This design was run with modified .lib files in place of the original ASAP7 PDK's. Gate delays, capacitances and power were changed (see the excerpt below), so these are not the results of the original ASAP7. The PDK's .lef, .gds and wire RC files are unchanged.

==> src/rtl/move_command_transmitter_pkg.sv <==
// Shared definitions for the rover move-command IR transmitter.
//
// Holds the FSM state codes, the pulse-width protocol unit counts and the
// command field positions. The field positions are also used by the path
// calculator that builds the command word, so both sides agree on layout.
package move_command_transmitter_pkg;

    // State codes are exposed on the debug port, so values are fixed.
    typedef enum logic [3:0] {
        StIdle     = 4'd1,
        StStartOn  = 4'd2,
        StStartOff = 4'd3,
        StBitOn    = 4'd4,
        StBitOff   = 4'd5,
        StGap      = 4'd6
    } tx_state_e;

    // Protocol segment lengths in units.
    localparam int unsigned START_ON_UNITS    = 4;
    localparam int unsigned START_OFF_UNITS   = 1;
    localparam int unsigned BIT_ONE_ON_UNITS  = 2;
    localparam int unsigned BIT_ZERO_ON_UNITS = 1;
    localparam int unsigned BIT_OFF_UNITS     = 1;

    // Command word layout: [11:7] angle, [6:0] distance.
    localparam int unsigned CMD_BITS  = 12;
    localparam int unsigned ANGLE_MSB = 11;
    localparam int unsigned ANGLE_LSB = 7;
    localparam int unsigned DIST_MSB  = 6;
    localparam int unsigned DIST_LSB  = 0;

    // Length of the high burst that encodes one command bit.
    function automatic int unsigned bit_on_units(input logic bit_value);
        return bit_value ? BIT_ONE_ON_UNITS : BIT_ZERO_ON_UNITS;
    endfunction

endpackage

==> src/rtl/move_command_transmitter_ir_carrier_gen.sv <==
// ir_carrier_gen: square-wave carrier gated by the frame envelope.
//
// Ports:
//   clock   - system clock
//   reset   - synchronous, active-high
//   enable  - registered frame envelope; carrier runs only while high
//   carrier - carrier output, 0 whenever enable is 0
//
// While enable is low the phase counter is held at 0 with the phase at 1, so
// the first cycle of every burst starts at carrier=1 with a fresh half-period.
module ir_carrier_gen #(
    parameter int unsigned CARRIER_HALF = 337
) (
    input  logic clock,
    input  logic reset,
    input  logic enable,
    output logic carrier
);

    localparam int unsigned CntW = (CARRIER_HALF > 1) ? $clog2(CARRIER_HALF) : 1;

    logic [CntW-1:0] half_cnt_q;
    logic            phase_q;

    always_ff @(posedge clock) begin
        if (reset || !enable) begin
            half_cnt_q <= '0;
            phase_q    <= 1'b1;
        end else if (half_cnt_q == CntW'(CARRIER_HALF - 1)) begin
            half_cnt_q <= '0;
            phase_q    <= ~phase_q;
        end else begin
            half_cnt_q <= half_cnt_q + 1'b1;
        end
    end

    // enable is a register in the parent, so this is a gate of two flops.
    assign carrier = enable & phase_q;

endmodule

==> src/rtl/move_command_transmitter.sv <==
// move_command_transmitter: sends a 12-bit rover move command as a
// pulse-width-coded IR frame on a modulated carrier.
//
// Ports:
//   clock       - system clock
//   reset       - synchronous, active-high
//   send        - start strobe, sampled only in IDLE
//   command     - [11:7] angle, [6:0] distance; latched on acceptance
//   busy        - high from the cycle after acceptance to the end of the last gap
//   done        - one-cycle pulse on the first cycle after the busy window
//   tx_envelope - unmodulated frame envelope
//   tx_out      - envelope AND carrier, drives the IR LED
//   state       - FSM state code for debug
//
// Frame: start burst, start space, then 12 bit bursts each followed by a one-unit
// space, LSB of the command first, then a silent gap. The frame is repeated
// REPEATS times per accepted command.
module move_command_transmitter #(
    parameter int unsigned UNIT_CYCLES  = 16200,
    parameter int unsigned CARRIER_HALF = 337,
    parameter int unsigned REPEATS      = 3,
    parameter int unsigned GAP_UNITS    = 20
) (
    input  logic        clock,
    input  logic        reset,
    input  logic        send,
    input  logic [11:0] command,
    output logic        busy,
    output logic        done,
    output logic        tx_envelope,
    output logic        tx_out,
    output logic [3:0]  state
);

    import move_command_transmitter_pkg::*;

    localparam int unsigned CycW     = (UNIT_CYCLES > 1) ? $clog2(UNIT_CYCLES) : 1;
    localparam int unsigned MaxUnits = (GAP_UNITS > START_ON_UNITS) ? GAP_UNITS
                                                                    : START_ON_UNITS;
    localparam int unsigned UnitW    = $clog2(MaxUnits);
    localparam int unsigned RepW     = (REPEATS > 1) ? $clog2(REPEATS) : 1;

    tx_state_e         state_q;
    logic [11:0]       shadow_q;
    logic [3:0]        bit_idx_q;
    logic [RepW-1:0]   rep_q;
    logic [CycW-1:0]   cyc_q;
    logic [UnitW-1:0]  unit_q;

    logic [UnitW-1:0]  last_unit;
    logic              cycle_last;
    logic              carrier;

    // Index of the final unit of the current state.
    always_comb begin
        last_unit = '0;
        case (state_q)
            StStartOn:  last_unit = UnitW'(START_ON_UNITS - 1);
            StStartOff: last_unit = UnitW'(START_OFF_UNITS - 1);
            StBitOn:    last_unit = UnitW'(bit_on_units(shadow_q[bit_idx_q]) - 1);
            StBitOff:   last_unit = UnitW'(BIT_OFF_UNITS - 1);
            StGap:      last_unit = UnitW'(GAP_UNITS - 1);
            default:    last_unit = '0;
        endcase
    end

    assign cycle_last = (cyc_q == CycW'(UNIT_CYCLES - 1));

    // Outputs are assigned together with the state they belong to, so the
    // envelope edges line up exactly with the state boundaries.
    always_ff @(posedge clock) begin
        if (reset) begin
            state_q     <= StIdle;
            shadow_q    <= '0;
            bit_idx_q   <= '0;
            rep_q       <= '0;
            cyc_q       <= '0;
            unit_q      <= '0;
            busy        <= 1'b0;
            done        <= 1'b0;
            tx_envelope <= 1'b0;
        end else begin
            done <= 1'b0;
            if (state_q == StIdle) begin
                cyc_q  <= '0;
                unit_q <= '0;
                if (send) begin
                    shadow_q    <= command;
                    bit_idx_q   <= '0;
                    rep_q       <= '0;
                    state_q     <= StStartOn;
                    busy        <= 1'b1;
                    tx_envelope <= 1'b1;
                end
            end else if (!cycle_last) begin
                cyc_q <= cyc_q + 1'b1;
            end else begin
                cyc_q <= '0;
                if (unit_q != last_unit) begin
                    unit_q <= unit_q + 1'b1;
                end else begin
                    unit_q <= '0;
                    case (state_q)
                        StStartOn: begin
                            state_q     <= StStartOff;
                            tx_envelope <= 1'b0;
                        end
                        StStartOff: begin
                            state_q     <= StBitOn;
                            tx_envelope <= 1'b1;
                        end
                        StBitOn: begin
                            state_q     <= StBitOff;
                            tx_envelope <= 1'b0;
                        end
                        StBitOff: begin
                            if (bit_idx_q == 4'(CMD_BITS - 1)) begin
                                state_q <= StGap;
                            end else begin
                                bit_idx_q   <= bit_idx_q + 1'b1;
                                state_q     <= StBitOn;
                                tx_envelope <= 1'b1;
                            end
                        end
                        StGap: begin
                            if (rep_q != RepW'(REPEATS - 1)) begin
                                rep_q       <= rep_q + 1'b1;
                                bit_idx_q   <= '0;
                                state_q     <= StStartOn;
                                tx_envelope <= 1'b1;
                            end else begin
                                state_q <= StIdle;
                                busy    <= 1'b0;
                                done    <= 1'b1;
                            end
                        end
                        default: state_q <= StIdle;
                    endcase
                end
            end
        end
    end

    ir_carrier_gen #(
        .CARRIER_HALF (CARRIER_HALF)
    ) u_carrier (
        .clock   (clock),
        .reset   (reset),
        .enable  (tx_envelope),
        .carrier (carrier)
    );

    assign tx_out = tx_envelope & carrier;
    assign state  = state_q;

endmodule

==> config.mk <==
export PLATFORM = asap7
export DESIGN_NAME = move_command_transmitter
export DESIGN_NICKNAME = d
export VERILOG_FILES = /design/src/rtl/move_command_transmitter_pkg.sv /design/src/rtl/move_command_transmitter_ir_carrier_gen.sv /design/src/rtl/move_command_transmitter.sv
export SDC_FILE = /design/constraint.sdc
export NUM_CORES = 1
export LEC_CHECK = 0
export BC_NLDM_LIB_FILES = /design/modified/asap7sc7p5t_AO_RVT_FF_nldm_211120.lib /design/modified/asap7sc7p5t_INVBUF_RVT_FF_nldm_220122.lib /design/modified/asap7sc7p5t_OA_RVT_FF_nldm_211120.lib /design/modified/asap7sc7p5t_SIMPLE_RVT_FF_nldm_211120.lib /design/modified/asap7sc7p5t_SEQ_RVT_FF_nldm_220123.lib
export BUFFER_PORTS_ARGS = -buffer_cell BUFx2_ASAP7_75t_R
export CAP_MARGIN = 20
export CORE_MARGIN = 2
export CORE_UTILIZATION = 35
export CORNER = BC
export CTS_CLUSTER_SIZE = 16
export DETAILED_ROUTE_END_ITERATION = 6
export PLACE_DENSITY = 0.63
export SYNTH_ARGS = -nofsm -noshare
export SYNTH_HDL_FRONTEND = slang
export SYNTH_SLANG_ARGS = --single-unit
==> constraint.sdc <==
# times in ps, capacitances in fF
create_clock -name clock -period 740 [get_ports clock]
set_input_delay 74 -clock clock [delete_from_list [all_inputs] [get_ports clock]]
set_output_delay 74 -clock clock [all_outputs]
set_load 2 [all_outputs]
==> asap7_excerpts/config.mk <==
# Some lines of asap7/config.mk
# A value set with ?= is a default, which the design's own settings replace.
export DONT_USE_CELLS          = *x1p*_ASAP7* *xp*_ASAP7*
export DONT_USE_CELLS          += SDF* ICG*
export PLACE_DENSITY ?= 0.60
export MIN_ROUTING_LAYER       ?= M2
export MIN_CLK_ROUTING_LAYER   ?= M4
export MAX_ROUTING_LAYER       ?= M7
==> asap7_excerpts/tech.lef <==
# Some lines of asap7/lef/asap7_tech_1x_201209.lef
LAYER M2
  TYPE ROUTING ;
  DIRECTION HORIZONTAL ;
  WIDTH 0.018 ;
  PITCH 0.045 0.036 ;
END M2
LAYER M3
  TYPE ROUTING ;
  DIRECTION VERTICAL ;
  PITCH 0.036 ;
  WIDTH 0.018 ;
END M3
LAYER M4
  TYPE ROUTING ;
  DIRECTION HORIZONTAL ;
  PITCH 0.048 ;
  WIDTH 0.024 ;
END M4
LAYER M5
  TYPE ROUTING ;
  DIRECTION VERTICAL ;
  PITCH 0.048 ;
  WIDTH 0.024 ;
END M5
LAYER M6
  TYPE ROUTING ;
  DIRECTION HORIZONTAL ;
  PITCH 0.064 ;
  WIDTH 0.032 ;
END M6
LAYER M7
  TYPE ROUTING ;
  DIRECTION VERTICAL ;
  PITCH 0.064 ;
  WIDTH 0.032 ;
  TYPE ROUTING ;
  DIRECTION VERTICAL ;
END M7
# Some lines of asap7/lef/asap7sc7p5t_28_R_1x_220121a.lef
SITE asap7sc7p5t
  CLASS CORE ;
  SIZE 0.054 BY 0.270 ;
END asap7sc7p5t
==> asap7_excerpts/setRC.tcl <==
# Some lines of asap7/setRC.tcl
# Resistance in kohm and capacitance in fF, per um of wire. Final timing uses extracted values instead.
set_layer_rc -layer M2 -resistance 4.62311E-02 -capacitance 1.84542E-01
set_layer_rc -layer M3 -resistance 3.63251E-02 -capacitance 1.53955E-01
set_layer_rc -layer M4 -resistance 2.03083E-02 -capacitance 1.89434E-01
set_layer_rc -layer M5 -resistance 1.93005E-02 -capacitance 1.71593E-01
set_layer_rc -layer M6 -resistance 1.18619E-02 -capacitance 1.76146E-01
set_layer_rc -layer M7 -resistance 1.25311E-02 -capacitance 1.47030E-01
set_wire_rc -signal -resistance 3.23151E-02 -capacitance 1.73323E-01
set_wire_rc -clock -resistance 5.13971E-02 -capacitance 1.44549E-01
==> asap7_excerpts/modified/cells.lib <==
/* modified .lib: these are not the original PDK's values */
/* Excerpt of the modified library that the flow read. Cells: for some kinds of gate, the type with
   the most total area after synthesis (run 1). It also covers part of the worst setup path after
   layout (run 1). Some of that path's arcs have their delay table, with only the index points near
   the path's slews and loads. The other tables are samples, cut to their first index points. Units
   and nominal conditions, the same in each file, are given once. Everything else is left out. */
/* /design/modified/asap7sc7p5t_AO_RVT_FF_nldm_211120.lib (modified) */
library (asap7sc7p5t_AO_RVT_FF_nldm_211120) {
  delay_model : table_lookup;
  capacitive_load_unit (1,ff);
  leakage_power_unit : "1pW";
  time_unit : "1ps";
  voltage_unit : "1V";
  nom_voltage : 0.77;
  lu_table_template (delay_template_7x7_x1) {
    variable_1 : input_net_transition;
    variable_2 : total_output_net_capacitance;
  }
  cell (AO21x1_ASAP7_75t_R) {
    area : 0.08748;
    leakage_power () {
      value : 55.7703;
    }
    pin (Y) {
      direction : output;
      function : "(A1 * A2) + (B)";
      timing () {
        related_pin : "A2";
        timing_sense : positive_unate;
        timing_type : combinational;
        cell_rise (delay_template_7x7_x1) {
          index_1 ("40, 80");
          index_2 ("0.72, 1.44");
          values ( \
            "20.1341, 22.6284", \
            "24.0751, 26.6155" \
          );
        }
      }
    }
    pin (A1) {
      direction : input;
      capacitance : 0.638608;
    }
    pin (A2) {
      direction : input;
      capacitance : 0.653198;
    }
    pin (B) {
      direction : input;
      capacitance : 0.653497;
    }
  }
}
/* /design/modified/asap7sc7p5t_INVBUF_RVT_FF_nldm_220122.lib (modified) */
library (asap7sc7p5t_INVBUF_RVT_FF_nldm_211120) {
  lu_table_template (delay_template_7x7_x1) {
    variable_1 : input_net_transition;
    variable_2 : total_output_net_capacitance;
  }
  cell (BUFx6f_ASAP7_75t_R) {
    area : 0.1458;
    leakage_power () {
      value : 219.181;
    }
    pin (Y) {
      direction : output;
      function : "A";
      timing () {
        related_pin : "A";
        timing_sense : positive_unate;
        timing_type : combinational;
        cell_rise (delay_template_7x7_x1) {
          index_1 ("5, 10, 20");
          index_2 ("2.88, 5.76, 11.52");
          values ( \
            "15.3161, 17.6433, 21.6676", \
            "17.4746, 19.7901, 23.7795", \
            "20.9478, 23.2901, 27.2968" \
          );
        }
      }
    }
    pin (A) {
      direction : input;
      capacitance : 1.54647;
    }
  }
  cell (INVx1_ASAP7_75t_R) {
    area : 0.04374;
    leakage_power () {
      value : 19.8959;
    }
    pin (Y) {
      direction : output;
      function : "!A";
    }
    pin (A) {
      direction : input;
      capacitance : 1.02557;
    }
  }
  cell (INVx2_ASAP7_75t_R) {
    area : 0.05832;
    pin (Y) {
      direction : output;
      function : "!A";
      timing () {
        related_pin : "A";
        timing_sense : negative_unate;
        timing_type : combinational;
        cell_rise (delay_template_7x7_x1) {
          index_1 ("80, 160");
          index_2 ("5.76, 11.52");
          values ( \
            "38.1004, 54.7491", \
            "51.7056, 74.215" \
          );
        }
      }
    }
    pin (A) {
      direction : input;
      capacitance : 1.98067;
    }
  }
}
/* /design/modified/asap7sc7p5t_OA_RVT_FF_nldm_211120.lib (modified) */
library (asap7sc7p5t_OA_RVT_FF_nldm_211120) {
  lu_table_template (delay_template_7x7_x1) {
    variable_1 : input_net_transition;
    variable_2 : total_output_net_capacitance;
  }
  cell (OA211x2_ASAP7_75t_R) {
    area : 0.11664;
    leakage_power () {
      value : 63.7246;
    }
    pin (Y) {
      direction : output;
      function : "(A1 * B * C) + (A2 * B * C)";
    }
    pin (A1) {
      direction : input;
      capacitance : 0.562813;
    }
    pin (A2) {
      direction : input;
      capacitance : 0.593236;
    }
    pin (B) {
      direction : input;
      capacitance : 0.454498;
    }
    pin (C) {
      direction : input;
      capacitance : 0.465151;
    }
  }
  cell (OA21x2_ASAP7_75t_R) {
    area : 0.10206;
    pin (Y) {
      direction : output;
      function : "(A1 * B) + (A2 * B)";
      timing () {
        related_pin : "A2";
        timing_sense : positive_unate;
        timing_type : combinational;
        cell_rise (delay_template_7x7_x1) {
          index_1 ("20, 40, 80");
          index_2 ("1.44, 2.88, 5.76");
          values ( \
            "33.4215, 37.8026, 45.3594", \
            "39.8741, 44.3695, 52.0446", \
            "48.4208, 52.9906, 60.6884" \
          );
        }
      }
    }
    pin (A1) {
      direction : input;
      capacitance : 0.643091;
    }
    pin (A2) {
      direction : input;
      capacitance : 0.67443;
    }
    pin (B) {
      direction : input;
      capacitance : 0.661774;
    }
  }
}
/* /design/modified/asap7sc7p5t_SIMPLE_RVT_FF_nldm_211120.lib (modified) */
library (asap7sc7p5t_SIMPLE_RVT_FF_nldm_250407) {
  lu_table_template (delay_template_7x7) {
    variable_1 : input_net_transition;
    variable_2 : total_output_net_capacitance;
  }
  power_lut_template (power_template_7x7) {
    variable_1 : input_transition_time;
    variable_2 : total_output_net_capacitance;
  }
  cell (AND3x1_ASAP7_75t_R) {
    area : 0.08748;
    cell_leakage_power : 58.0341;
    leakage_power () {
      value : 58.0341;
    }
    pin (Y) {
      direction : output;
      function : "(A * B * C)";
      timing () {
        related_pin : "A";
        timing_sense : positive_unate;
        timing_type : combinational;
        cell_rise (delay_template_7x7) {
          index_1 ("5, 10, 20");
          index_2 ("0.72, 1.44");
          values ( \
            "19.7223, 22.9277", \
            "21.2946, 24.4822", \
            "24.4113, 27.6156" \
          );
        }
      }
      internal_power () {
        related_pin : "C";
        rise_power (power_template_7x7) {
          index_1 ("5, 10, 20");
          index_2 ("0.72, 1.44, 2.88");
          values ( \
            "0.246245, 0.252932, 0.261002", \
            "0.238984, 0.245599, 0.253694", \
            "0.232247, 0.236575, 0.243785" \
          );
        }
      }
    }
    pin (A) {
      direction : input;
      capacitance : 0.940784;
    }
    pin (B) {
      direction : input;
      capacitance : 0.881924;
    }
    pin (C) {
      direction : input;
      capacitance : 0.9294;
    }
  }
  cell (NAND2x1_ASAP7_75t_R) {
    area : 0.08748;
    cell_leakage_power : 48.9253;
    leakage_power () {
      value : 48.9253;
    }
    pin (Y) {
      direction : output;
      function : "(!A) + (!B)";
      internal_power () {
        related_pin : "B";
        rise_power (power_template_7x7) {
          index_1 ("5, 10");
          index_2 ("0.72, 1.44");
          values ( \
            "0.176115, 0.19255", \
            "0.160627, 0.174886" \
          );
        }
      }
    }
    pin (A) {
      direction : input;
      capacitance : 1.32715;
    }
    pin (B) {
      direction : input;
      capacitance : 1.32908;
    }
  }
  cell (NAND3x2_ASAP7_75t_R) {
    area : 0.2916;
    pin (Y) {
      direction : output;
      function : "(!A) + (!B) + (!C)";
      timing () {
        related_pin : "C";
        timing_sense : negative_unate;
        timing_type : combinational;
        cell_rise (delay_template_7x7) {
          index_1 ("40, 80, 160");
          index_2 ("1.44, 2.88");
          values ( \
            "37.1824, 41.8933", \
            "51.0924, 57.2889", \
            "72.6866, 80.3545" \
          );
        }
      }
    }
    pin (A) {
      direction : input;
      capacitance : 3.55605;
    }
    pin (B) {
      direction : input;
      capacitance : 3.46976;
    }
    pin (C) {
      direction : input;
      capacitance : 3.21928;
    }
  }
  cell (NOR2x1_ASAP7_75t_R) {
    area : 0.08748;
    cell_leakage_power : 44.9554;
    leakage_power () {
      value : 44.9554;
    }
    pin (Y) {
      direction : output;
      function : "(!A * !B)";
    }
    pin (A) {
      direction : input;
      capacitance : 1.11123;
    }
    pin (B) {
      direction : input;
      capacitance : 1.12627;
    }
  }
  cell (NOR2x2_ASAP7_75t_R) {
    area : 0.1458;
    pin (Y) {
      direction : output;
      function : "(!A * !B)";
      timing () {
        related_pin : "B";
        timing_sense : negative_unate;
        timing_type : combinational;
        cell_fall (delay_template_7x7) {
          index_1 ("10, 20, 40, 80");
          index_2 ("5.76, 11.52, 23.04, 46.08");
          values ( \
            "19.9575, 30.6857, 51.8452, 93.9526", \
            "24.7225, 35.606, 56.8378, 99.0045", \
            "31.6087, 45.0961, 66.9073, 109.164", \
            "40.8561, 58.6521, 85.841, 129.458" \
          );
        }
      }
    }
    pin (A) {
      direction : input;
      capacitance : 2.15048;
    }
    pin (B) {
      direction : input;
      capacitance : 2.27111;
    }
  }
  cell (OR3x1_ASAP7_75t_R) {
    area : 0.08748;
    cell_leakage_power : 43.684;
    leakage_power () {
      value : 43.684;
    }
    pin (Y) {
      direction : output;
      function : "(A) + (B) + (C)";
      timing () {
        related_pin : "A";
        timing_sense : positive_unate;
        timing_type : combinational;
        cell_rise (delay_template_7x7) {
          index_1 ("5, 10");
          index_2 ("0.72, 1.44, 2.88");
          values ( \
            "10.5847, 12.7901, 16.9237", \
            "12.0757, 14.2839, 18.4256" \
          );
        }
      }
    }
    pin (A) {
      direction : input;
      capacitance : 0.653695;
    }
    pin (B) {
      direction : input;
      capacitance : 0.613187;
    }
    pin (C) {
      direction : input;
      capacitance : 0.646268;
    }
  }
  cell (TIELOx1_ASAP7_75t_R) {
    area : 0.04374;
    cell_leakage_power : 1.1918;
    leakage_power () {
      value : 1.1918;
    }
    pin (L) {
      direction : output;
      function : "0";
    }
  }
  cell (XOR2x2_ASAP7_75t_R) {
    area : 0.16038;
    cell_leakage_power : 91.4776;
    leakage_power () {
      value : 91.4776;
    }
    pin (Y) {
      direction : output;
      function : "(A * !B) + (!A * B)";
      timing () {
        related_pin : "A";
        timing_sense : non_unate;
        timing_type : combinational;
        cell_rise (delay_template_7x7) {
          index_1 ("5, 10");
          index_2 ("1.44, 2.88");
          values ( \
            "23.4709, 26.0977", \
            "24.9618, 27.5928" \
          );
        }
      }
    }
    pin (A) {
      direction : input;
      capacitance : 1.10537;
    }
    pin (B) {
      direction : input;
      capacitance : 1.20073;
    }
  }
}
/* /design/modified/asap7sc7p5t_SEQ_RVT_FF_nldm_220123.lib (modified) */
library (asap7sc7p5t_SEQ_RVT_FF_nldm_220123) {
  lu_table_template (delay_template_7x7) {
    variable_1 : input_net_transition;
    variable_2 : total_output_net_capacitance;
  }
  power_lut_template (passive_power_template_7x1) {
    variable_1 : input_transition_time;
  }
  cell (DFFHQNx1_ASAP7_75t_R) {
    area : 0.2916;
    leakage_power () {
      value : 114.53;
    }
    pin (QN) {
      direction : output;
      function : "IQN";
      timing () {
        related_pin : "CLK";
        timing_sense : non_unate;
        timing_type : rising_edge;
        cell_fall (delay_template_7x7) {
          index_1 ("10, 20, 40, 80");
          index_2 ("5.76, 11.52, 23.04");
          values ( \
            "77.931, 100.075, 140.986", \
            "82.0002, 104.19, 145.057", \
            "87.8798, 110.054, 150.94", \
            "95.6476, 117.798, 158.714" \
          );
        }
      }
    }
    pin (CLK) {
      direction : input;
      capacitance : 0.772575;
      internal_power () {
        when : "(!D * !QN)";
        fall_power (passive_power_template_7x1) {
          index_1 ("5, 10, 20");
          values ( \
            "0.554753, 0.550275, 0.54629" \
          );
        }
      }
    }
    pin (D) {
      direction : input;
      capacitance : 0.919598;
    }
    ff (IQN,IQNN) {
      clocked_on : "CLK";
      next_state : "!D";
    }
  }
}
The following results are with the modified .lib, not the original.
Word-level counts from Yosys, hierarchy flattened. Cells that the tools add are included.

Flip-flop bits (word level): 54. Latch bits: 0. Bits in writable memories: 0. Memory bits (read-only): 0. Bits of input ports: 15. Output and inout port bits: 8. Word-level logic and storage cells: 95. Memories kept: 0.

$add $sub $neg: 6. Multipliers: 0. Div/mod/pow operators: 0. $lt $le $gt $ge: 1. Equal/unequal tests: 16. Shift-type cells: 0. Muxes and demuxes: 38. Bitwise gates (word level): 5. Reduce and logical (&&, ||, !) cells: 18.

Operators with widths (number): 4-bit two-way mux (10); 2-bit two-way mux (9); 3-bit case mux with 5 select lines (1); 5-bit case mux with 3 select lines (1); 14-bit by 1-bit adder with 14-bit output (second input constant) (1); 14-bit equality test (second input constant) (1); 1-bit two-way mux (13); 4-bit by 3-bit equality test with 1-bit output (second input constant) (3); 6-bit AND reduction (2); 5-bit AND reduction (2); 9-bit by 1-bit adder with 9-bit output (second input constant) (1); 9-bit equality test (second input constant) (1); 4-bit by 2-bit equality test with 1-bit output (second input constant) (2); 2-bit != test (second input constant) (4); 4-bit case mux with 2 select lines (1); 3-bit != test (second input constant) (2); 2-bit nonzero test (3); 2-bit OR reduction (3); 5-bit by 1-bit adder with 5-bit output (second input constant) (1); 4-bit by 5-bit less-than comparator with 1-bit output (second input constant) (1); 5-bit two-way mux (1); 5-bit != test (1); 5-bit nonzero test (1); 5-bit OR reduction (1); 15 further kinds (18).

Depth between registers and ports, before layout. Gate-level depths: netlist (run 1).

Word-level depth: 9. Gate-level depth with buffers: 9. Gate-level depth less buffers: 7.

Modules after synthesis. A second synthesis (run 1) with hierarchy kept.

Cell total of the unflattened synthesis: 316. Area, all modules: 40.809 sq um.

Modules (own cells, without submodules): move_command_transmitter (instances 1, cells each 268, area each 34.103 sq um, seq. area each 12.539 sq um); ir_carrier_gen (instances 1, cells each 48, area each 6.707 sq um, seq. area each 2.916 sq um).

Least setup slack after synthesis (run 1). Ideal clock, no wire load.

Path kind: register -> register. From: reg state_q[1], in the netlist state[1]. To: reg bit_idx_q[3]. Library setup time: 20.9 ps. Arrival time: 313.5 ps. Data required time: 719.1 ps. Slack: 405.6 ps. Cell stages (with the launch flop): 9. Buffers on the path: 1. Clock period less this slack: 334.4 ps. Cell sequence: DFFHQNx1 BUFx6f NOR2x2 AO21x1 AO221x2 NOR2x2 NAND3x2 OA21x2 OA211x2.

Longest elaborated chain between the ends: 5. Elaborated cells between the ends (all ways): 18. Those cells by class: eq/ne: 10; mux: 5; reduce/logical: 3.

RTL lines: from (decl) (line move_command_transmitter.sv:43) `tx_state_e state_q;`; from (signal assigned) (line move_command_transmitter.sv:73) `state_q <= StIdle;`; from (signal assigned) (line move_command_transmitter.sv:91) `state_q <= StStartOn;`; from (signal assigned) (line move_command_transmitter.sv:105) `state_q <= StStartOff;`; 4-bit by 3-bit equality test with 1-bit output (tied with other cells) (line move_command_transmitter.sv:57, move_command_transmitter.sv:103); 5-bit case mux with 3 select lines / 4-bit case mux with 2 select lines (equally long branches) (line move_command_transmitter.sv:57, move_command_transmitter.sv:103); 5-bit != test / 4-bit two-way mux (equally long branches) (line move_command_transmitter.sv:99) `if (unit_q != last_unit) begin`; 2-bit != test (no line) / 4-bit two-way mux (equally long branches); 6-bit AND reduction (no line) / 4-bit two-way mux (equally long branches); to (signal assigned) (line move_command_transmitter.sv:120) `bit_idx_q <= bit_idx_q + 1'b1;`; to (decl) (line move_command_transmitter.sv:45) `logic [3:0] bit_idx_q;`.

Several ways; a longest one is shown, not always the timed one. The select of a mux whose other input is x is not followed. A chain may end at the register's enable or synchronous reset.

Worst setup path in the final report (run 1). Ends and elaborated chain as after synthesis.

Use of the excerpt's cells after synthesis (run 1).
Cells by type: DFFHQNx1 (number 53, area of all instances 15.455 sq um); NAND2x1 (number 33, area of all instances 2.887 sq um); AND3x1 (number 31, area of all instances 2.712 sq um); OA211x2 (number 22, area of all instances 2.566 sq um); AO21x1 (number 17, area of all instances 1.487 sq um); OR3x1 (number 15, area of all instances 1.312 sq um); INVx1 (number 27, area of all instances 1.181 sq um); NOR2x1 (number 10, area of all instances 0.875 sq um); OA21x2 (number 8, area of all instances 0.816 sq um); XOR2x2 (number 5, area of all instances 0.802 sq um); BUFx6f (number 4, area of all instances 0.583 sq um); NAND3x2 (number 1, area of all instances 0.292 sq um); NOR2x2 (number 2, area of all instances 0.292 sq um); INVx2 (number 1, area of all instances 0.058 sq um); TIELOx1 (number 1, area of all instances 0.044 sq um); types not in the excerpt (32) (number 94, area of all instances 11.008 sq um); total (number 324, area of all instances 42.369 sq um).

Slew, load and delay along the final worst setup path (run 1). Extracted parasitics: loads include the wires, and delays are computed at the effective capacitance, not at the whole load.

Path kind: register -> register. Launch clock arrival: 66.8 ps.

Arc by arc: DFFHQNx1 (pins CLK -> QN, edge in and out rise -> fall, input wire delay 0.0 ps, input transition 36.7 ps, fanout 11, output load 12.86 fF, cell delay 112.9 ps); INVx2 (pins A -> Y, edge in and out fall -> rise, input wire delay 1.8 ps, input transition 112.4 ps, fanout 9, output load 7.54 fF, cell delay 48.9 ps); AO21x1 (pins A2 -> Y, edge in and out rise -> rise, input wire delay 1.4 ps, input transition 64.8 ps, fanout 1, output load 0.66 fF, cell delay 22.4 ps); AO221x2 (pins B1 -> Y, edge in and out rise -> rise, input wire delay 0.1 ps, input transition 10.2 ps, fanout 4, output load 4.59 fF, cell delay 30.1 ps); NOR2x2 (pins B -> Y, edge in and out rise -> fall, input wire delay 0.7 ps, input transition 22.8 ps, fanout 9, output load 12.24 fF, cell delay 37.4 ps); NAND3x2 (pins C -> Y, edge in and out fall -> rise, input wire delay 1.7 ps, input transition 75.3 ps, fanout 3, output load 2.64 fF, cell delay 54.4 ps); OA21x2 (pins A2 -> Y, edge in and out rise -> rise, input wire delay 0.2 ps, input transition 54.3 ps, fanout 2, output load 1.23 fF, cell delay 42.3 ps); OA211x2 (pins A1 -> Y, edge in and out rise -> rise, input wire delay 0.1 ps, input transition 16.6 ps, fanout 1, output load 1.00 fF, cell delay 37.6 ps).

Arrival time: 458.8 ps. Data required time: 791.3 ps. Slack: 332.5 ps.

The following results are with the modified .lib, not the original.
==> qor.yml, run 1 <==
period_needed_ps: 407.5
cts_made_buffers: 5
cp_max_fo: 11
syn_to_final_growth_pct: 6.918
port-buffer-count: 21
worstSetupStartpointType: "flop"
fill_cells: 576
synth.area.top_cells: "DFFHQNx1, NAND2x1, AND3x1"
ys.flop_type: "DFFHQNx1"
final_area_um2: 45.30
powerDensity_nw_per_um2: 4456
placed_area_um2: 44.44
die_h_um: 15.00
fmax_mhz: 2454
vias: 2763
r2r_slack_ps: 333
worst-path-buf-inv: 1
wirelength_um: 701
die_area_um2: 225.1
grt_pass1_wl_mm: 1.150
core_um2: 117.8
yosys.cell_types.count: 47
power.leakage_nw: 20.38
rr_endpoint: "bit_idx_q[3]"
avgRoutedWirePerCell_um: 1.681
gp_congestion: 0.5652
n_antenna_cell: 0
clk_pin_slew_ps: 37
relSlewSlack_pct: 56.73
ant_nets: 0
fin_nets: 351
fin_crit_sh_pct: 55.07
yosys.area_share.xor_xnor_pct: 3.028
r2r-start: "state[1]"
netlist_instances: 324
hp-start: "reset"
synthArstFlopShare_pct: 0
synth_area_um2: 42.37
cp.arrival_ps: 459
worstSkewPairLatency_ps: 68
p_total_mw: 0.2019
yosys_warnings: 1
holdWs_ps: 29.74
utilization_pct: 38.45
outcome: "completed"
synth_top_area_cell: "DFFHQNx1"
firstDrtPassIters: 3
cts_tree: "built"
worstMarginPinSlew_ps: 138.5
rr_worst_depth: 7
final_max_slew_viol_count: 0
initial_utilization_pct: 35.97
grt_pass1_vias: 2449
skew_ps: 5.231
cp_cell_sequence: "INVx2 -> AO21x1 -> AO221x2 -> NOR2x2 -> NAND3x2 -> OA21x2 -> OA211x2"
holdPathEnd: "bit_idx_q[2]"
holdPathStages: 2
setup_viol: 0
cts.sinks: 53
crit_type: "flop to flop"
yosysTopAreaCellShare_pct: 36.48
critPathMaxStageDelay_ps: 113
fin_setup_tns_ps: 0
htreeDepth: 2
vdd_drop_max_uv: 1540
postCtsHoldBufs: 0
clock_path_buffers: 2
grt_max_degree: 33
hp-class: "input pin to flop"
synth-compound-area-share_pct: 19.99
max_cap_violations: 0
route.detailed.drc: 0
synth_area_per_cell_um2: 0.1308
synth_fa_ha_area_share_pct: 0
post_cts_resized: 0
gr-total-overflow: 0
io_pins: 23
place_hpwl_um: 511.1
synth_fp_nets: 339
critPathSlowestCell: "DFFHQNx1"
critPathRequiredTime_ps: 791
drt_iter0_markers: 46
ys_ff_latch: 53
via_per_inst: 6.626
critical_path.top_delay_family: "compound AO/OA/AOI/OAI gates"
dieWidth_um: 15.00
synth_comb_area_leader: "simple AND/OR/NAND/NOR gates"
finalHoldViolations: 0
seq_area_frac_synth_pct: 36.48
cts-root-buf: "BUFx4"
rsz0062_at_grt: "no"
final_layout_size_suffix_gt1_share_pct: 34.12
grt_use_total_pct: 3.763
num_rows: 40
postCtsSetupBuffers: 0
synth_simple_gate_area_share_pct: 32.69
cp-end-kind: "flop"
Yosys cell counts, types with 4 or more instances:
library cell  number
AO21x1            17
BUFx3              4
OR3x4              4
AND5x1             4
OR3x1             15
OA211x2           22
OAI21x1            6
BUFx2              7
OR2x2              8
AND3x1            31
INVx1             27
OR4x1              5
BUFx6f             4
DFFHQNx1          53
OA21x2             8
XOR2x2             5
NOR2x1            10
AND2x2            18
NAND2x1           33
worst max-delay path by stage:
stage | startpoint | end | depth (start not counted)
after floorplan | state[1] | bit_idx_q[3] | 8
after global placement | state[0] | rep_q[0] | 6
after detailed placement | bit_idx_q[0] | state[0] | 7
after CTS | state[1] | bit_idx_q[3] | 7
after global routing | state[1] | bit_idx_q[3] | 7
final | state[1] | bit_idx_q[3] | 7
placed cells by master (no fill, tap or decap), types with 6 or more instances in the layout:
cell type and n:
AND2x2 18, AND3x1 31, AO21x1 17, BUFx2 21
DFFHQNx1 53, INVx1 27, NAND2x1 33, NOR2x1 10
OA211x2 22, OA21x2 8, OAI21x1 6, OR2x2 8
OR3x1 15
report_power, final:
part | internal, mW | leakage [nW] | switching, mW
Clock | 0.0174 | 0.559 | 0.0468
Sequential | 0.0875 | 6.55 | 0.00774
Combinational | 0.0169 | 13.3 | 0.0255
metal layers:
layer	up-vias	wire [um]	track usage (%)	share of wire, %
M1	1152	-	-	-
M4	14	55	1.827	7.8
M6	0	0	0	0
M5	0	14	0.9165	2.0
M7	-	0	0	0
M3	106	327	7.067	47
M2	1491	304	8.564	43
registers in the layout (all words and copies together) (netlist names):
register and count:
bit_idx_q 4, busy 1, cyc_q 14, done 1, rep_q 2, shadow_q 12
state 3, tx_envelope 1, u_carrier.half_cnt_q 9, u_carrier.phase_q 1, unit_q 5
kinds of logic (layout without fill, tap and decap cells):
| family | after synthesis | in the layout |
|---|---|---|
| XOR/XNOR | 8 | 8 |
| AND/OR/NAND/NOR | 144 | 144 |
| flip-flops | 53 | 53 |
| buffers and inverters | 47 | 60 |
| other | 1 | 1 |
| AO/OA/AOI/OAI | 71 | 71 |
through the flow:
step,setup WS (ps),instances
5_1_grt,319.8,417
3_3_place_gp,350.1,409
6_report,332.5,417
4_1_cts,336.6,417
2_1_floorplan,405.6,324
3_5_place_dp,347.7,409
layout make-up:
type                    count  area, um^2  share of cell area, %
inverters                  30       1.385                  3.058
clock inverters             1     0.05832                 0.1287
tie cells                   1     0.04374                0.09656
clock buffers               7      0.8019                  1.770
repair buffers             22       1.618                  3.573
well taps                  80       2.333                  5.150
multi-input cells         223       23.61                  52.11
flip-flops and latches     53       15.45                  34.12
No activity file was read; power rests on OpenSTA's default activity.
==> inputs of run 2 (changes only) <==
PLACE_DENSITY = 0.65   (was 0.63)
clock period = 330 ps   (was 740 ps; I/O delays follow)
The following results are with the modified .lib, not the original.
==> run 2 against run 1 <==
First-iteration DRC count is 85% higher; via count is 7.0% higher; fmax is 25% higher; hold slack worse by 24 ps; clock power grew to 2.6 times the previous value; die area stayed put; wire length is 5.3% higher; register-to-register slack worse by 330 ps; global-route usage is 0.29 points higher; core utilization is 3.8 points higher; sequential cell count stayed put; largest power group unchanged.
==> qor.yml, run 2 (synthesis results as in run 1) <==
gp_congestion: 0.5427  # -4.0%
via_per_inst: 6.373  # -3.8%
core_um2: 117.8  # unchanged
grt_pass1_wl_mm: 1.254  # +9.0%
multiInputGateArea_um2: 23.79  # +0.80%
die_area_um2: 225.1  # unchanged
worstSkewPairLatency_ps: 68  # about the same
post-place-ws_ps: -8.975  # -356.6 ps
setup_slack_ps: 2.937  # -329.6 ps
firstDrtPassIters: 3  # unchanged
seqCellArea_um2: 15.45  # unchanged
critPathRequiredTime_ps: 382  # -409 ps
grt_max_degree: 23  # -30%
cts.sinks: 53  # unchanged
fill_cells: 568  # -1.4%
syn_to_final_growth_pct: 17.62
cp.arrival_ps: 379  # -80 ps
io_pins: 23  # unchanged
grt_pass1_vias: 2764  # +13%
avgRoutedWirePerCell_um: 1.591  # -5.4%
cp-end-kind: "flop"
rsz0062_at_grt: "yes"
worstMarginPinSlew_ps: 101.8  # -36.61 ps
die_h_um: 15.00  # unchanged
ant_nets: 0  # unchanged
powerDensity_nw_per_um2: 9895  # +120%
route.detailed.drc: 0  # unchanged
place_hpwl_um: 538.3  # +5.3%
wl_m3_um: 348  # +6.4%
final_layout_size_suffix_gt1_share_pct: 42.19  # +8.1 points
gr-total-overflow: 0  # unchanged
hp-class: "input pin to flop"
cts_made_buffers: 5  # unchanged
final_cell_mix: "DFFHQNx1, BUFx2, NAND2x1"
final_max_slew_viol_count: 0  # unchanged
fin_crit_sh_pct: 99.11  # +44 points
finalHoldViolations: 0  # unchanged
clk_pin_slew_ps: 39  # +2 ps
wl_m4_um: 56  # +1.8%
drt_iter0_markers: 85  # +85%
port-buffer-count: 21  # unchanged
largest_reg_flops: 14  # unchanged
n_antenna_cell: 0  # unchanged
cp_max_fo: 10  # -1
wirelength_um: 738  # +5.3%
reg.largest.list: "cyc_q x14, shadow_q x12, u_carrier.half_cnt_q x9"
setup_viol: 0  # unchanged
htreeDepth: 2  # unchanged
cts_tree: "built"
skew_ps: 5.936  # +0.7053 ps
power.leakage_nw: 24.96  # +22%
wl_m2_um: 317  # +4.3%
relSlewSlack_pct: 68.17  # +11 points
grt_use_total_pct: 4.054  # +0.29 points
fmax_mhz: 3058  # +25%
vdd_drop_max_uv: 4630  # +200%
top_register: "cyc_q"
fin_nets: 398  # +13%
max_cap_violations: 0  # unchanged
vias: 2957  # +7.0%
outcome: "completed"
initial_utilization_pct: 35.97  # unchanged
worstSetupStartpointType: "flop"
cts-root-buf: "BUFx4"
num_rows: 40  # unchanged
holdWs_ps: 5.671  # -24.07 ps
clock_path_buffers: 2  # unchanged
layout_commonest_cell: "DFFHQNx1"
dieWidth_um: 15.00  # unchanged
fin_setup_tns_ps: 0  # unchanged
crit_type: "flop to flop"
period_needed_ps: 327.1  # -80.43 ps
[run 2: area by class of cell]
class / count / area share [%]
Multi-Input combinational cell: 224 / 47.75
Sequential cell: 53 / 31.01
Timing Repair Buffer: 68 / 11.41
Tap cell: 80 / 4.681
Inverter: 30 / 2.779
Clock buffer: 7 / 2.077
Clock inverter: 1 / 0.2048
Tie cell: 1 / 0.08777
[run 2: routing by layer]
| layer | share of wire (%) | GRT usage, % | vias up |
|---|---|---|---|
| M3 | 47 | 7.659 | 96 |
| M7 | 0 | 0 | - |
| M2 | 43 | 9.231 | 1596 |
| M4 | 7.6 | 1.999 | 17 |
| M6 | 0 | 0 | 0 |
| M1 | - | - | 1248 |
| M5 | 2.2 | 0.8988 | 0 |
[run 2: where the power goes]
| group | switching [mW] | internal [mW] | leakage (nW) |
|---|---|---|---|
| logic | 0.0705 | 0.0476 | 17.6 |
| registers | 0.0105 | 0.196 | 6.55 |
| clock network | 0.111 | 0.0573 | 0.808 |
| total | 0.192 | 0.301 | 25.0 |
[run 2: through the flow]
step | area (um^2) | instances | util [%] | power, mW
after detailed placement | 47.06 | 437 | 39.95 | 0.3258
after global placement | 47.06 | 437 | 39.95 | 0.3255
final | 49.83 | 464 | 42.30 | 0.4931
after floorplan | 42.37 | 324 | - | 0.3053
after CTS | 49.48 | 460 | 42.00 | 0.4952
after global routing | 49.83 | 464 | 42.30 | 0.5101
[run 2: worst paths after layout]
kind	start	end	slack, ps	cells after the start
max	state[0]	bit_idx_q[1]	3	7
min	reset	state[1]	6	3
max reg2reg	state[0]	bit_idx_q[1]	3	7
min reg2reg	busy	busy	69	1
[run 2: timing repair]
action,4_1_cts,5_1_grt
setup buffers,1,4
gates cloned,1,0
gates resized for setup,3,0
hold endpoints to repair,16,0
hold buffers,13,0
endpoints found under the setup margin,5,6
pin swaps,7,5
[run 2: critical path: stages, from the launching register on]
cell and delay (ps):
DFFHQNx1 81, BUFx3 38, AO21x1 17, AO221x2 31
NOR2x2 31, NAND3x2 33, OA21x2 40, OA211x2 37
==> inputs of run 3 (changes only) <==
RECOVER_POWER = 100   (was not set)
The following results are with the modified .lib, not the original.
==> run 3 against run 2 <==
Wire length is 0.95% lower; hold slack worse by 0.17 ps; via count is 0.54% lower; sequential cell count stayed put; cell area hardly changed; clock skew hardly changed; sequential power hardly changed; clock-buffer cell count stayed put; power is 0.13% lower; non-clock buffer count stayed put; fmax hardly changed; largest cell class unchanged.
==> qor.yml, run 3 (synthesis results as in run 1) <==
io_pins: 23  # unchanged
fill_cells: 568  # unchanged
worstSkewPairLatency_ps: 68  # about the same
period_needed_ps: 327.1  # +0.05990 ps
rsz0062_at_grt: "yes"
critical_path.top_delay_family: "compound AO/OA/AOI/OAI gates"
n_antenna_cell: 0  # unchanged
num_rows: 40  # unchanged
r2r_slack_ps: 3  # about the same
grt_max_degree: 23  # unchanged
layout_commonest_cell: "DFFHQNx1"
top_register: "cyc_q"
outcome: "completed"
cts-root-buf: "BUFx4"
p_total_mw: 0.4925  # -0.13%
drt_iter0_markers: 76  # -11%
crit_type: "flop to flop"
reg.largest.list: "cyc_q x14, shadow_q x12, u_carrier.half_cnt_q x9"
die_h_um: 15.00  # unchanged
cp_cell_sequence: "BUFx3 -> AND2x2 -> AO21x1 -> AOI221x1 -> AO32x1 -> AOI21x1 -> OA31x2 -> OA21x2"
gr-total-overflow: 0  # unchanged
fin_setup_tns_ps: 0  # unchanged
avgRoutedWirePerCell_um: 1.575  # -0.95%
critPathRequiredTime_ps: 383  # about the same
skew_ps: 5.935  # -0.001340 ps
worstMarginPinSlew_ps: 101.9  # +0.02814 ps
utilization_pct: 42.29  # about the same
critPathMaxStageDelay_ps: 75  # -7 ps
grt_use_total_pct: 4.054  # unchanged
largest_reg_flops: 14  # unchanged
worstSetupStartpointType: "flop"
grtUsagem3_pct: 7.659  # unchanged
port-buffer-count: 21  # unchanged
via_per_inst: 6.338  # -0.54%
hp-class: "input pin to flop"
ant_nets: 0  # unchanged
cts_tree: "built"
firstDrtPassIters: 4  # +1
final_cell_mix: "DFFHQNx1, BUFx2, NAND2x1"
gp_congestion: 0.5427  # unchanged
final_max_slew_viol_count: 0  # unchanged
dp.cells: 437  # unchanged
dieWidth_um: 15.00  # unchanged
post-place-ws_ps: -8.975  # unchanged
initial_utilization_pct: 35.97  # unchanged
cp-end-kind: "flop"
m2_usage_pct: 9.231  # unchanged
grtUsagem4_pct: 1.999  # unchanged
cts_made_buffers: 5  # unchanged
clk_pin_slew_ps: 39  # about the same
finalHoldViolations: 0  # unchanged
grt.busiest_layer: "M2"
path_depth: 8  # +1
critPathSlowestCell: "DFFHQNx1"
setup_slack_ps: 2.877  # -0.05990 ps
fin_crit_sh_pct: 99.13  # about the same
vdd_drop_max_uv: 4616  # -0.30%
fmax_mhz: 3057  # about the same
vias: 2941  # -0.54%
clock_path_buffers: 2  # unchanged
wirelength_um: 731  # -0.95%
cp.arrival_ps: 380  # about the same
core_um2: 117.8  # unchanged
setup_viol: 0  # unchanged
place_hpwl_um: 538.3  # unchanged
worst-path-buf-inv: 1  # unchanged
syn_to_final_growth_pct: 17.59  # about the same
power.leakage_nw: 24.94  # about the same
powerDensity_nw_per_um2: 9885  # -0.10%
max_cap_violations: 0  # unchanged
grt_pass1_wl_mm: 1.254  # unchanged
route.detailed.drc: 0  # unchanged
htreeDepth: 2  # unchanged
final_layout_size_suffix_gt1_share_pct: 42.19  # unchanged
cp_max_fo: 6  # -4
cts.sinks: 53  # unchanged
relSlewSlack_pct: 68.16  # about the same
fin_nets: 398  # unchanged
fin_cells: 464  # unchanged
holdPathStages: 3  # unchanged
rr_worst_depth: 8  # +1
grt_pass1_vias: 2764  # unchanged
die_area_um2: 225.1  # unchanged
run 3: path summary, 6_finish.rpt:
path | startpoint | end
max | bit_idx_q[0] | state[2]
min reg2reg | busy | busy
max reg2reg | bit_idx_q[0] | state[2]
min | reset | state[1]
run 3: layer usage:
metal,wire length (um),vias up
M6,0,0
M1,-,1248
M4,64,17
M7,0,-
M5,15,0
M3,342,111
M2,308,1565
run 3: worst register-to-register path, stage by stage, from the launching register on:
cell and delay (ps):
DFFHQNx1 75, BUFx3 31, AND2x2 20, AO21x1 13
AOI221x1 26, AO32x1 44, AOI21x1 27, OA31x2 49
OA21x2 30
run 3: metrics by stage:
step	hold slack [ps]	instance area (um^2)
after detailed placement	64.34	47.06
after CTS	5.291	49.48
final	5.504	49.82
after global routing	5.309	49.82
after global placement	63.75	47.06
after floorplan	55.89	42.37
run 3: what timing repair did:
item | in CTS | in global routing
setup buffers | 1 | 4
setup endpoints to repair | 5 | 6
cloned | 1 | 0
hold buffers | 13 | 0
hold endpoints to repair | 16 | 0
pin swaps | 7 | 5
resized for setup | 3 | 0
run 3: where the power goes:
group	switching (mW)	internal [mW]	total [mW]
sequential	0.0105	0.196	0.207
clock	0.111	0.0573	0.168
combinational	0.0701	0.0475	0.118
run 3: area by class of cell:
type | count | area (um^2) | area share, %
clock inverters | 1 | 0.1021 | 0.2049
clock buffers | 7 | 1.035 | 2.078
tie cells | 1 | 0.04374 | 0.08780
flip-flops and latches | 53 | 15.45 | 31.02
well taps | 80 | 2.333 | 4.682
repair buffers | 68 | 5.672 | 11.38
inverters | 30 | 1.385 | 2.780
multi-input cells | 224 | 23.79 | 47.76
